[src/rtl/lstm_seq_ctrl_pkg.sv]
// lstm_pkg: shared definitions for the LSTM sequence controller and the
// lstm_cell that sits beside it in the parent.
//   - LSTM_DATA_WIDTH / LSTM_FRACT_WIDTH: default Q8.8 word format
//   - lstm_word_t: one fixed-point word at the default width
//   - lstm_state_e: controller FSM state encoding
package lstm_pkg;

  localparam int LSTM_DATA_WIDTH  = 16;
  localparam int LSTM_FRACT_WIDTH = 8;

  typedef logic [LSTM_DATA_WIDTH-1:0] lstm_word_t;

  typedef enum logic [1:0] {
    ST_IDLE    = 2'd0,
    ST_COMPUTE = 2'd1,
    ST_EMIT    = 2'd2
  } lstm_state_e;

endpackage

[src/rtl/lstm_seq_ctrl_if.sv]
// lstm_seq_ctrl_if: input timestep stream (x_*) and output hidden-state
// stream (h_*) of the LSTM sequence controller.
//   x_valid/x_ready/x_data/x_last : timestep stream, x_last ends a sequence
//   h_valid/h_ready/h_data/h_last : hidden-state stream, h_last ends a sequence
// Handshake: a beat transfers on a rising clock edge where valid && ready.
// The source holds data/last stable and keeps valid high until that edge;
// valid never depends on ready.
//   slave  : the controller side
//   master : the producer/consumer side (parent logic or testbench)
interface lstm_seq_ctrl_if
  import lstm_pkg::*;
#(
  parameter int DATA_WIDTH = LSTM_DATA_WIDTH
);

  logic                  x_valid;
  logic                  x_ready;
  logic [DATA_WIDTH-1:0] x_data;
  logic                  x_last;
  logic                  h_valid;
  logic                  h_ready;
  logic [DATA_WIDTH-1:0] h_data;
  logic                  h_last;

  modport master (
    output x_valid, x_data, x_last, h_ready,
    input  x_ready, h_valid, h_data, h_last
  );

  modport slave (
    input  x_valid, x_data, x_last, h_ready,
    output x_ready, h_valid, h_data, h_last
  );

endinterface

[src/rtl/lstm_seq_ctrl.sv]
// lstm_seq_ctrl: steps an external lstm_cell through a sequence of timesteps,
// holding the recurrent c/h state between steps.
// Ports:
//   clk, rst            : clock, synchronous active-low reset
//   io (slave)          : x timestep stream in, h hidden-state stream out
//   cell_x/c/h          : registered operands to the cell (X, c_in, h_in)
//   cell_c_out/h_out    : cell results, valid CELL_LAT cycles after operands
//   init_c/init_h       : only with LSTM_SEQ_INIT_LOAD_EN; state loaded at
//                         reset and at sequence end instead of zero
//   c_state             : stored cell state
//   step_idx            : index of the step in progress (wraps silently)
//   busy                : FSM not in IDLE
//   dbg_state           : FSM state for observation
// Optional feature macro: LSTM_SEQ_INIT_LOAD_EN.
module lstm_seq_ctrl
  import lstm_pkg::*;
#(
  parameter int DATA_WIDTH  = LSTM_DATA_WIDTH,
  parameter int FRACT_WIDTH = LSTM_FRACT_WIDTH,
  parameter int CELL_LAT    = 0,
  parameter int STEP_W      = 8
) (
  input  logic                  clk,
  input  logic                  rst,
  lstm_seq_ctrl_if.slave        io,
  output logic [DATA_WIDTH-1:0] cell_x,
  output logic [DATA_WIDTH-1:0] cell_c,
  output logic [DATA_WIDTH-1:0] cell_h,
  input  logic [DATA_WIDTH-1:0] cell_c_out,
  input  logic [DATA_WIDTH-1:0] cell_h_out,
`ifdef LSTM_SEQ_INIT_LOAD_EN
  input  logic [DATA_WIDTH-1:0] init_c,
  input  logic [DATA_WIDTH-1:0] init_h,
`endif
  output logic [DATA_WIDTH-1:0] c_state,
  output logic [STEP_W-1:0]     step_idx,
  output logic                  busy,
  output lstm_state_e           dbg_state
);

  if (CELL_LAT < 0 || CELL_LAT > 15) begin : g_bad_cell_lat
    $error("lstm_seq_ctrl: CELL_LAT must be 0..15");
  end
  if (FRACT_WIDTH < 0 || FRACT_WIDTH >= DATA_WIDTH) begin : g_bad_fract
    $error("lstm_seq_ctrl: FRACT_WIDTH must be below DATA_WIDTH");
  end

  localparam logic [3:0] LAT_MAX = 4'(CELL_LAT);

  // Value the recurrent state returns to at reset and after a sequence.
  logic [DATA_WIDTH-1:0] seq_c, seq_h;
`ifdef LSTM_SEQ_INIT_LOAD_EN
  assign seq_c = init_c;
  assign seq_h = init_h;
`else
  assign seq_c = '0;
  assign seq_h = '0;
`endif

  lstm_state_e           state_q, state_d;
  logic [DATA_WIDTH-1:0] x_q, x_d;
  logic [DATA_WIDTH-1:0] c_q, c_d;
  logic [DATA_WIDTH-1:0] h_q, h_d;
  logic [DATA_WIDTH-1:0] h_data_q, h_data_d;
  logic [3:0]            lat_cnt_q, lat_cnt_d;
  logic [STEP_W-1:0]     step_q, step_d;
  logic                  last_q, last_d;
  logic                  x_ready_int, h_valid_int;

  always_comb begin
    state_d     = state_q;
    x_d         = x_q;
    c_d         = c_q;
    h_d         = h_q;
    h_data_d    = h_data_q;
    lat_cnt_d   = lat_cnt_q;
    step_d      = step_q;
    last_d      = last_q;
    x_ready_int = 1'b0;
    h_valid_int = 1'b0;
    case (state_q)
      ST_IDLE: begin
        x_ready_int = 1'b1;
        if (io.x_valid) begin
          x_d       = io.x_data;
          last_d    = io.x_last;
          lat_cnt_d = '0;
          state_d   = ST_COMPUTE;
        end
      end
      ST_COMPUTE: begin
        // Operands have been stable since entry; results are trusted only
        // once lat_cnt reaches the cell latency.
        if (lat_cnt_q == LAT_MAX) begin
          c_d      = cell_c_out;
          h_d      = cell_h_out;
          h_data_d = cell_h_out;
          state_d  = ST_EMIT;
        end else begin
          lat_cnt_d = lat_cnt_q + 4'd1;
        end
      end
      ST_EMIT: begin
        h_valid_int = 1'b1;
        if (io.h_ready) begin
          state_d = ST_IDLE;
          if (last_q) begin
            c_d    = seq_c;
            h_d    = seq_h;
            step_d = '0;
          end else begin
            step_d = step_q + 1'b1;
          end
        end
      end
      default: state_d = ST_IDLE;
    endcase
  end

  always_ff @(posedge clk) begin
    if (!rst) begin
      state_q   <= ST_IDLE;
      x_q       <= '0;
      c_q       <= seq_c;
      h_q       <= seq_h;
      h_data_q  <= '0;
      lat_cnt_q <= '0;
      step_q    <= '0;
      last_q    <= 1'b0;
    end else begin
      state_q   <= state_d;
      x_q       <= x_d;
      c_q       <= c_d;
      h_q       <= h_d;
      h_data_q  <= h_data_d;
      lat_cnt_q <= lat_cnt_d;
      step_q    <= step_d;
      last_q    <= last_d;
    end
  end

  // Handshake outputs are masked while reset is asserted so that no beat
  // can appear to transfer in a reset cycle.
  assign io.x_ready = x_ready_int & rst;
  assign io.h_valid = h_valid_int & rst;
  assign io.h_data  = h_data_q;
  assign io.h_last  = h_valid_int & rst & last_q;

  assign cell_x    = x_q;
  assign cell_c    = c_q;
  assign cell_h    = h_q;
  assign c_state   = c_q;
  assign step_idx  = step_q;
  assign busy      = (state_q != ST_IDLE);
  assign dbg_state = state_q;

endmodule

[src/flat_wrapper.sv]
// flat-port wrapper written by rule: the top's interface ports become plain ports
module lstm_seq_ctrl_flat import lstm_pkg::*;
#(
  parameter int DATA_WIDTH  = LSTM_DATA_WIDTH,
  parameter int FRACT_WIDTH = LSTM_FRACT_WIDTH,
  parameter int CELL_LAT    = 0,
  parameter int STEP_W      = 8
)
  (clk, rst, cell_x, cell_c, cell_h, cell_c_out, cell_h_out, c_state, step_idx, busy, dbg_state, io_x_valid, io_x_data, io_x_last, io_h_ready, io_x_ready, io_h_valid, io_h_data, io_h_last);
  lstm_seq_ctrl_if #(.DATA_WIDTH(DATA_WIDTH)) io_i ();
  input  logic clk;
  input  logic rst;
  output logic [DATA_WIDTH-1:0] cell_x;
  output logic [DATA_WIDTH-1:0] cell_c;
  output logic [DATA_WIDTH-1:0] cell_h;
  input  logic [DATA_WIDTH-1:0] cell_c_out;
  input  logic [DATA_WIDTH-1:0] cell_h_out;
  output logic [DATA_WIDTH-1:0] c_state;
  output logic [STEP_W-1:0] step_idx;
  output logic busy;
  output lstm_state_e dbg_state;
  input wire logic [$bits(io_i.x_valid)-1:0] io_x_valid;
  input wire logic [$bits(io_i.x_data)-1:0] io_x_data;
  input wire logic [$bits(io_i.x_last)-1:0] io_x_last;
  input wire logic [$bits(io_i.h_ready)-1:0] io_h_ready;
  output wire logic [$bits(io_i.x_ready)-1:0] io_x_ready;
  output wire logic [$bits(io_i.h_valid)-1:0] io_h_valid;
  output wire logic [$bits(io_i.h_data)-1:0] io_h_data;
  output wire logic [$bits(io_i.h_last)-1:0] io_h_last;
  assign io_i.x_valid = io_x_valid;
  assign io_i.x_data = io_x_data;
  assign io_i.x_last = io_x_last;
  assign io_i.h_ready = io_h_ready;
  assign io_x_ready = io_i.x_ready;
  assign io_h_valid = io_i.h_valid;
  assign io_h_data = io_i.h_data;
  assign io_h_last = io_i.h_last;
  lstm_seq_ctrl #(.DATA_WIDTH(DATA_WIDTH), .FRACT_WIDTH(FRACT_WIDTH), .CELL_LAT(CELL_LAT), .STEP_W(STEP_W)) u_core (.clk(clk), .rst(rst), .io(io_i), .cell_x(cell_x), .cell_c(cell_c), .cell_h(cell_h), .cell_c_out(cell_c_out), .cell_h_out(cell_h_out), .c_state(c_state), .step_idx(step_idx), .busy(busy), .dbg_state(dbg_state));
endmodule
[config.mk]
export PLATFORM = ihp-sg13g2
export DESIGN_NAME = lstm_seq_ctrl_flat
export DESIGN_NICKNAME = d
export VERILOG_FILES = /design/src/rtl/lstm_seq_ctrl_pkg.sv /design/src/rtl/lstm_seq_ctrl_if.sv /design/src/rtl/lstm_seq_ctrl.sv /design/src/flat_wrapper.sv
export SDC_FILE = /design/constraint.sdc
export NUM_CORES = 1
export LEC_CHECK = 0
export BUFFER_PORTS_ARGS = -buffer_cell sg13g2_buf_2
export CAP_MARGIN = 0
export CORE_MARGIN = 20
export CORE_UTILIZATION = 54
export CTS_CLUSTER_SIZE = 4
export DETAILED_ROUTE_END_ITERATION = 6
export PLACE_DENSITY = 0.95
export REMOVE_ABC_BUFFERS = 1
export SETUP_SLACK_MARGIN = 0.05
export SYNTH_ARGS = -nofsm -noshare
export SYNTH_HDL_FRONTEND = slang
export SYNTH_SLANG_ARGS = --single-unit
[constraint.sdc]
create_clock -name clk -period 1.7 [get_ports clk]
set_input_delay 0.34 -clock clk [delete_from_list [all_inputs] [get_ports clk]]
set_output_delay 0.34 -clock clk [all_outputs]
set_load 0.005 [all_outputs]
# ---- Word-level counts from Yosys, hierarchy flattened
# Cells that the tools add are included.
dict set report totals {
  register_bits 79
  out_inout_bits 94
  wordCells 47
}
dict set report op_classes {
  add_sub_neg 2
  n_eq_ne 7
  muxes 16
  bitwise 3
  reduce_logical 11
}
# cell count
set op_table {}
lappend op_table {{16-bit 2-to-1 mux} 4}
lappend op_table {{16-bit one-hot mux with 2 select lines} 2}
lappend op_table {{8-bit by 1-bit adder with 8-bit output (second input constant)} 1}
lappend op_table {{4-bit 2-to-1 mux} 2}
lappend op_table {{8-bit 2-to-1 mux} 1}
lappend op_table {{4-bit one-hot mux with 2 select lines} 1}
lappend op_table {{2-bit 2-to-1 mux} 3}
lappend op_table {{2-bit != test (second input constant)} 3}
lappend op_table {{2-bit one-hot mux with 3 select lines} 1}
lappend op_table {{2-bit AND reduction} 3}
lappend op_table {{3-bit AND reduction} 2}
lappend op_table {{2-bit nonzero test} 3}
lappend op_table {{4-bit by 1-bit adder with 4-bit output (second input constant)} 1}
lappend op_table {{4-bit zero test} 1}
lappend op_table {{2-bit by 1-bit != test with 1-bit output (second input constant)} 2}
lappend op_table {{4-bit AND reduction} 1}
lappend op_table {{1-bit bitwise AND} 3}
lappend op_table {{2-bit by 1-bit equality test with 1-bit output (second input constant)} 1}
lappend op_table {{2-bit equality test (second input constant)} 1}
lappend op_table {{2-bit zero test} 1}
lappend op_table {{1-bit 2-to-1 mux} 2}

# ---- Depth between registers and ports, before layout
# Gate-level depths: netlist of the first run.
dict set report logic_depth {
  depth_word 4
  depth_mapped 7
  ltp_nobuf 5
}

# ---- Worst setup path after synthesis of the first run
# Ideal clock, no wire load.
dict set report synth_path {
  path_type {reg-to-output}
  startpoint {register u_core.state_q[0] (netlist: u_core.dbg_state[0])}
  endpoint {output io_h_last}
  arrival_ns 0.669
  path_slack_ns 0.691
  path_stages_with_launch 6
  path_buffers 2
  path_cell_list {dfrbpq_1 buf_8 nand2b_1 buf_1 nor2_1 and2_1}
}
dict set report synth_via {
  elab_chain_len 4
}
# item line_no
set synth_rtl {}
lappend synth_rtl {{start: declaration} lstm_seq_ctrl.sv:60} ;# lstm_state_e state_q, state_d;
lappend synth_rtl {{start signal: assignment} lstm_seq_ctrl.sv:131} ;# state_q <= state_d;
lappend synth_rtl {{2-bit equality test} lstm_seq_ctrl.sv:81} ;# case (state_q)
lappend synth_rtl {{1-bit 2-to-1 mux} lstm_seq_ctrl.sv:81}
lappend synth_rtl {{1-bit bitwise AND} --}
lappend synth_rtl {{named net io_h_valid} flat_wrapper.sv:27} ;# output wire logic [$bits(io_i.h_valid)-1:0] io_h_valid;
lappend synth_rtl {{1-bit bitwise AND} lstm_seq_ctrl.sv:147} ;# assign io.h_last = h_valid_int & rst & last_q;
lappend synth_rtl {{end: declaration} flat_wrapper.sv:29} ;# output wire logic [$bits(io_i.h_last)-1:0] io_h_last;
# The timed path passes the listed nets, and every way through them passes these cells.

# ---- Worst setup path after layout of the first run
dict set report layout_path {
  startpoint {register u_core.state_q[1] (netlist: u_core.dbg_state[1])}
  endpoint {output io_h_last}
}
dict set report layout_via {
  elab_chain_len 4
}
# item line_no
set layout_rtl {}
lappend layout_rtl {{2-bit equality test} lstm_seq_ctrl.sv:81}
lappend layout_rtl {{1-bit 2-to-1 mux} lstm_seq_ctrl.sv:81}
lappend layout_rtl {{1-bit bitwise AND (2 in a row)} lstm_seq_ctrl.sv:147}
# No other way between the ends.

==> metrics, run 1 <==
cell count after synthesis=387; Post-Syn Area=6640 µm²; hold_buf cts=0; gpl congestion=0.575; Synth Flop Type=dfrbpq_1; root buffer cell=buf_4; Clk pin slew, worst setup/hold paths=30 ps; Top-Level Pins=147; post-synthesis compound-gate area fraction=0.127; Max Clk Rate=666 MHz; post-synthesis simple-gate area fraction=0.211; register area=3870 µm²; Synth Register Bits=79; Core Area=11,700 µm²; via count=3,399; Hold WC Path Type=in -> reg; worst hold slack=182 ps; post-synthesis mux area share=0.00820; area taken by multi-input logic gates=2300 µm²; Critical Path Slowest Stage Cell=dfrbpq_1; initial antenna violation count=0; number of cell rows=28; clk buf depth=2; die height=151 µm; Worst Tran Pin Value=316 ps; vias in the first global route=3,357; P_leak=235 nW; TritonRoute pass-1 iters=5; Layout area overhead=32.0%; CTS Sinks=79; Routed WL per cell=25.0 µm; Max-slew headroom=0.874; WL Metal4=640 µm; fill cell count=531; Synth Area per Inst=17.1 µm²; DRT iter0 DRCs=254; xor/xnor cell area share of the yosys netlist=0; max-fanout violation count=1; Worst setup SP type=flop; Critical Path Max Stage Delay=180 ps; die width=151 µm; final setup violation count=0; largest net degree at the start of global routing=17; most frequent cell after synthesis=dfrbpq_1; sequential-to-total area share from yosys stat=0.583; CTS HTree Levels=4; vias per cell=5.47; Skew-Pair Late Insertion Delay=330 ps; YS warnings=1; DR DRC count=0; Data arrival, critical path=1160 ps; skew final=4.56 ps; CTS Buf Count=17; antenna viol nets, final=0; Synth area leaders=dfrbpq_1, a21oi_1, nand2_1; WS Path Type=reg -> out; tap cells=0; Cell variety after synth=31; Metal3 wire length=5820 µm; final worst-path cycle share=0.883; wl on Metal2=9040 µm; post-synth top area share=0.583; critical path required time=1360 ps; GR Util All Layers=0.0931; Hold Vio Cnt, Final=0; layout net count=675; Power, Total=4.15 mW; R2R setup slack=410 ps; Synth top cells by count=dfrbpq_1, nand2_1, a21oi_1, nand3_1, buf_1; critical path cell sequence=buf_1, nand2b_2, nor2_1, and2_1, buf_2; CTS tree=done; DRT Wirelength=15,500 µm; share of post-route cells with drive strength above 1=0.271; setup TNS=0 ps; Initial Util=0.568; IR drop worst, VDD=5690 µV; status=finished with violations; final core occ=0.750; Cell Pwr Density=474 nW/µm²; CP endpoint kind=primary output; DIE AREA=22,800 µm²; cell taking the most area after synthesis=dfrbpq_1; ANT cells=0; fin crit period=1500 ps; Max Slew Vio Count=0; # Max-Cap Violations=0; CP max FO=8; gr ovfl total=0; port bufs=146; RSZ-0062 raised after global routing=false; Detailed Place HPWL=12,700 µm; first-pass GRT wire length=23,400 µm; violated checks=fanout limit; combinational family with the most area after synthesis=simple AND/OR/NAND/NOR gates
==> path summary, 6_finish.rpt <==
path	cells after the start	from	end
max	5	u_core.dbg_state[1]	io_h_last
max reg2reg	6	u_core.dbg_state[1]	u_core.step_idx[7]
min reg2reg	2	u_core.cell_x[2]	u_core.cell_x[2]
min	3	cell_c_out[8]	u_core.c_state[8]
==> what timing repair did <==
item,4_1_cts,5_1_grt
setup buffers,0,0
resized for setup,0,1
endpoints found under the setup margin,0,1
==> report_power, final <==
part	switching, mW	internal [mW]
clock network	0.463	0.710
registers	0.0317	2.62
logic	0.187	0.135
total	0.682	3.47
==> stage by stage <==
step / setup WS (ps) / cell area, µm² / instances
after floorplan: 54.4 / 6770 / 420
after global placement: 435 / 8360 / 603
after detailed placement: 371 / 8360 / 603
after CTS: 108 / 8760 / 621
after global routing: 109 / 8760 / 621
final: 199 / 8760 / 621
==> layout make-up <==
class | count | area share
Clock buffer | 17 | 0.0447
Clock inverter | 1 | 0.000621
Inverter | 5 | 0.00311
Multi-Input combinational cell | 257 | 0.263
Sequential cell | 79 | 0.442
Tie cell | 79 | 0.0654
Timing Repair Buffer | 183 | 0.182
==> worst max-delay path, delay by kind of cell, from the launching register on <==
family | cells | cell delay (ps)
buffers and inverters | 2 | 250
and+or+nand+nor | 3 | 410
DFF | 1 | 180
==> layer usage <==
layer,global-route usage,vias to the layer above,part of all wire
Metal5,0,-,0.00090
Metal4,0,2,0.041
Metal3,0.121,116,0.37
Metal2,0.269,1515,0.58
Metal1,-,1766,-
==> registers in the layout, summed over array words and instances, names as in the netlist <==
signal,flops
u_core.lat_cnt_q,4
u_core.step_idx,8
u_core.c_state,16
u_core.cell_h,16
u_core.io.h_data,16
u_core.last_q,1
u_core.dbg_state,2
u_core.cell_x,16
==> logic make-up (layout without fill, tap and decap cells) <==
family,after synthesis,after routing
AOI/OAI and AO/OA,89,89
buffers and inverters,50,206
DFF,79,79
muxes,3,3
other,1,79
and+or+nand+nor,165,165
==> layout by cell type, fill, tap and decap left out <==
master	netlist	final
nor2b_2	1	1
buf_1	31	37
buf_2	7	146
or3_1	1	1
nor4_1	2	2
nor2_1	12	12
nor4_2	1	1
or4_1	3	3
nand4_1	3	3
nand2_2	1	1
a21oi_1	70	70
tiehi	1	79
dfrbpq_1	79	79
a22oi_1	6	6
nor3_1	2	2
buf_8	5	16
mux2_1	3	3
nor2b_1	3	3
o21ai_1	8	8
nand2b_2	0	1
and2_1	3	3
nand2b_1	3	2
nand2_1	72	72
buf_4	2	1
a21o_1	3	3
a221oi_1	2	2
nor2_2	1	1
nand3b_1	1	1
and3_1	1	1
nand3_1	54	54
inv_1	5	6
or2_1	1	1
(Power assumes the default switching activity.)
==> inputs of run 2 (changes only) <==
--- a/config.mk
+++ b/config.mk
@@ -9,2 +9,3 @@
 export CAP_MARGIN = 0
+export CORE_ASPECT_RATIO = 0.9
 export CORE_MARGIN = 20
--- a/constraint.sdc
+++ b/constraint.sdc
@@ -3,2 +3,2 @@
 set_output_delay 0.34 -clock clk [all_outputs]
-set_load 0.005 [all_outputs]
+set_load 0.02 [all_outputs]
==> run 2 against run 1 <==
Against the previous run:
- the run still ends with fanout limit unresolved
- sequential power about the same
- design area increased by 0.52%
- die area about the same
- wire length increased by 4.4%
- utilization decreased by 1.0 points
- critical path depth unchanged
- non-clock buffer count increased by 6
- clock skew decreased by 0.51 ps
- count of clock-buffer cells in the layout unchanged
- register-to-register slack got worse by 50 ps
- hold slack got worse by 1.0 ps
- critical path type unchanged
- largest power group unchanged
==> metrics, run 2 (same netlist as run 1, synthesis figures left out) <==
CP endpoint kind=primary output; Cell Pwr Density=479 nW/µm² (+1.1%); Skew-Pair Late Insertion Delay=330 ps (about the same); r2r endpoint=u_core.io.h_data[4]; Max Clk Rate=638 MHz (-4.2%); gr ovfl total=0 (unchanged); Hold WC Path Type=in -> reg; final cell count without fillers=627 (+0.97%); CTS Sinks=79 (unchanged); Hold Path Stages=3 (unchanged); via count=3,498 (+2.9%); final setup violation count=0 (unchanged); GRT Metal4 Usage=0.00177 (+0.00177); CTS HTree Levels=4 (unchanged); Resized cells post-CTS=0 (unchanged); Max Slew Vio Count=0 (unchanged); tap cells=0 (unchanged); worst hold slack=181 ps (-1.01 ps); CTS Buf Count=17 (unchanged); pre-CTS WS=353 ps (-18.4 ps); Metal3 Track Usage GR=0.129 (+0.00791); DIE AREA=22,800 µm² (about the same); Clk pin slew, worst setup/hold paths=30 ps (about the same); Top-Level Pins=147 (unchanged); WHS Endpoint=u_core.cell_x[3]; clk buf depth=2 (unchanged); worst r2r src=u_core.lat_cnt_q[0]; fin crit period=1570 ps (+65.6 ps); Layout area overhead=32.7%; first-pass GRT wire length=23,900 µm (+2.1%); Worst setup SP type=flop; WS Path Type=reg -> out; share of post-route cells with drive strength above 1=0.270 (-0.000994); Cells after DPL=609 (+1.0%); CP max FO=7 (-1); P_leak=246 nW (+4.9%); HP Start=io_x_data[3]; Hold Vio Cnt, Final=0 (unchanged); layout net count=681 (+0.89%); die width=157 µm (+4.0%); status=finished with violations; hold_buf cts=0 (unchanged); DRT iter0 DRCs=285 (+12%); grt peak-use layer=Metal2; DRT Wirelength=16,200 µm (+4.4%); GR Util All Layers=0.0934 (+0.000294); worst-case reg-to-reg path depth=6 (unchanged); DR DRC count=0 (unchanged); Final WS setup=133 ps (-65.6 ps); vias in the first global route=3,435 (+2.3%); # Max-Cap Violations=0 (unchanged); commonest non-fill, non-tap cell in the layout=buf_2; Data arrival, critical path=1230 ps (+70 ps); critical path required time=1360 ps (about the same); Detailed Place HPWL=12,900 µm (+1.3%); post-CTS setup buffers=0 (unchanged); port bufs=146 (unchanged); RSZ-0062 raised after global routing=false; gpl congestion=0.552 (-3.9%); IR drop worst, VDD=7900 µV (+39%); skew final=4.05 ps (-0.506 ps); Worst Tran Pin Value=315 ps (-0.437 ps); number of cell rows=27 (-3.6%); Max-slew headroom=0.874 (about the same); ANT cells=0 (unchanged); Metal2 Use GR=0.257 (-0.0125); Core Area=11,900 µm² (+1.9%); initial antenna violation count=0 (unchanged); final worst-path cycle share=0.922 (+0.0386); Initial Util=0.557 (-0.0105); root buffer cell=buf_4; R2R setup slack=360 ps (-50 ps); max-fanout violation count=1 (unchanged); TritonRoute pass-1 iters=4 (-1); die height=145 µm (-3.8%); antenna viol nets, final=0 (unchanged); vias per cell=5.58 (+1.9%); violated checks=fanout limit; CTS tree=done; Routed WL per cell=25.8 µm (+3.4%); largest net degree at the start of global routing=17 (unchanged); most frequent cells in the layout=buf_2, dfrbpq_1, tiehi, nand2_1, a21oi_1
[run 2: how the worst max path moves through the flow]
stage	start	end	slack (ps)	depth (start not counted)
after floorplan	rst	io_h_last	-150	3
after global placement	io_h_ready	u_core.cell_h[2]	430	6
after detailed placement	io_h_ready	u_core.cell_h[3]	350	6
after CTS	u_core.dbg_state[1]	io_h_last	90	5
after global routing	u_core.dbg_state[1]	io_h_last	40	5
final	u_core.dbg_state[1]	io_h_last	130	5
[run 2: power breakdown]
group	total [mW]	internal, mW	switching, mW
sequential	2.66	2.62	0.0345
combinational	0.382	0.140	0.243
clock	1.18	0.710	0.467
total	4.22	3.47	0.745
[run 2: worst max-delay path, stage by stage, from the launching register on]
cell	delay (ps)
dfrbpq_1	260
buf_1	150
nand2b_2	140
nor2_1	120
and2_1	120
buf_2	100
[run 2: metrics by stage]
step / area (µm²) / power [mW] / utilization / setup TNS (ps)
floorplan: 6770 / 2.86 / - / -150
global placement: 8400 / 3.04 / 0.706 / 0
detailed placement: 8400 / 3.06 / 0.706 / 0
CTS: 8800 / 4.23 / 0.739 / 0
global route: 8810 / 4.33 / 0.740 / 0
finish: 8810 / 4.22 / 0.740 / 0
[run 2: final cells by class]
class	instances	area (µm²)
Inverter	5	27.2
Clock inverter	1	5.44
Tie cell	79	573
Clock buffer	17	392
Sequential cell	79	3870
Timing Repair Buffer	189	1640
Multi-Input combinational cell	257	2300
Fill cell	553	3100
[run 2: per-layer routing]
metal	wire, µm	up-vias
Metal4	605	0
Metal1	-	1783
Metal2	9280	1605
Metal3	6300	110
Metal5	0	-
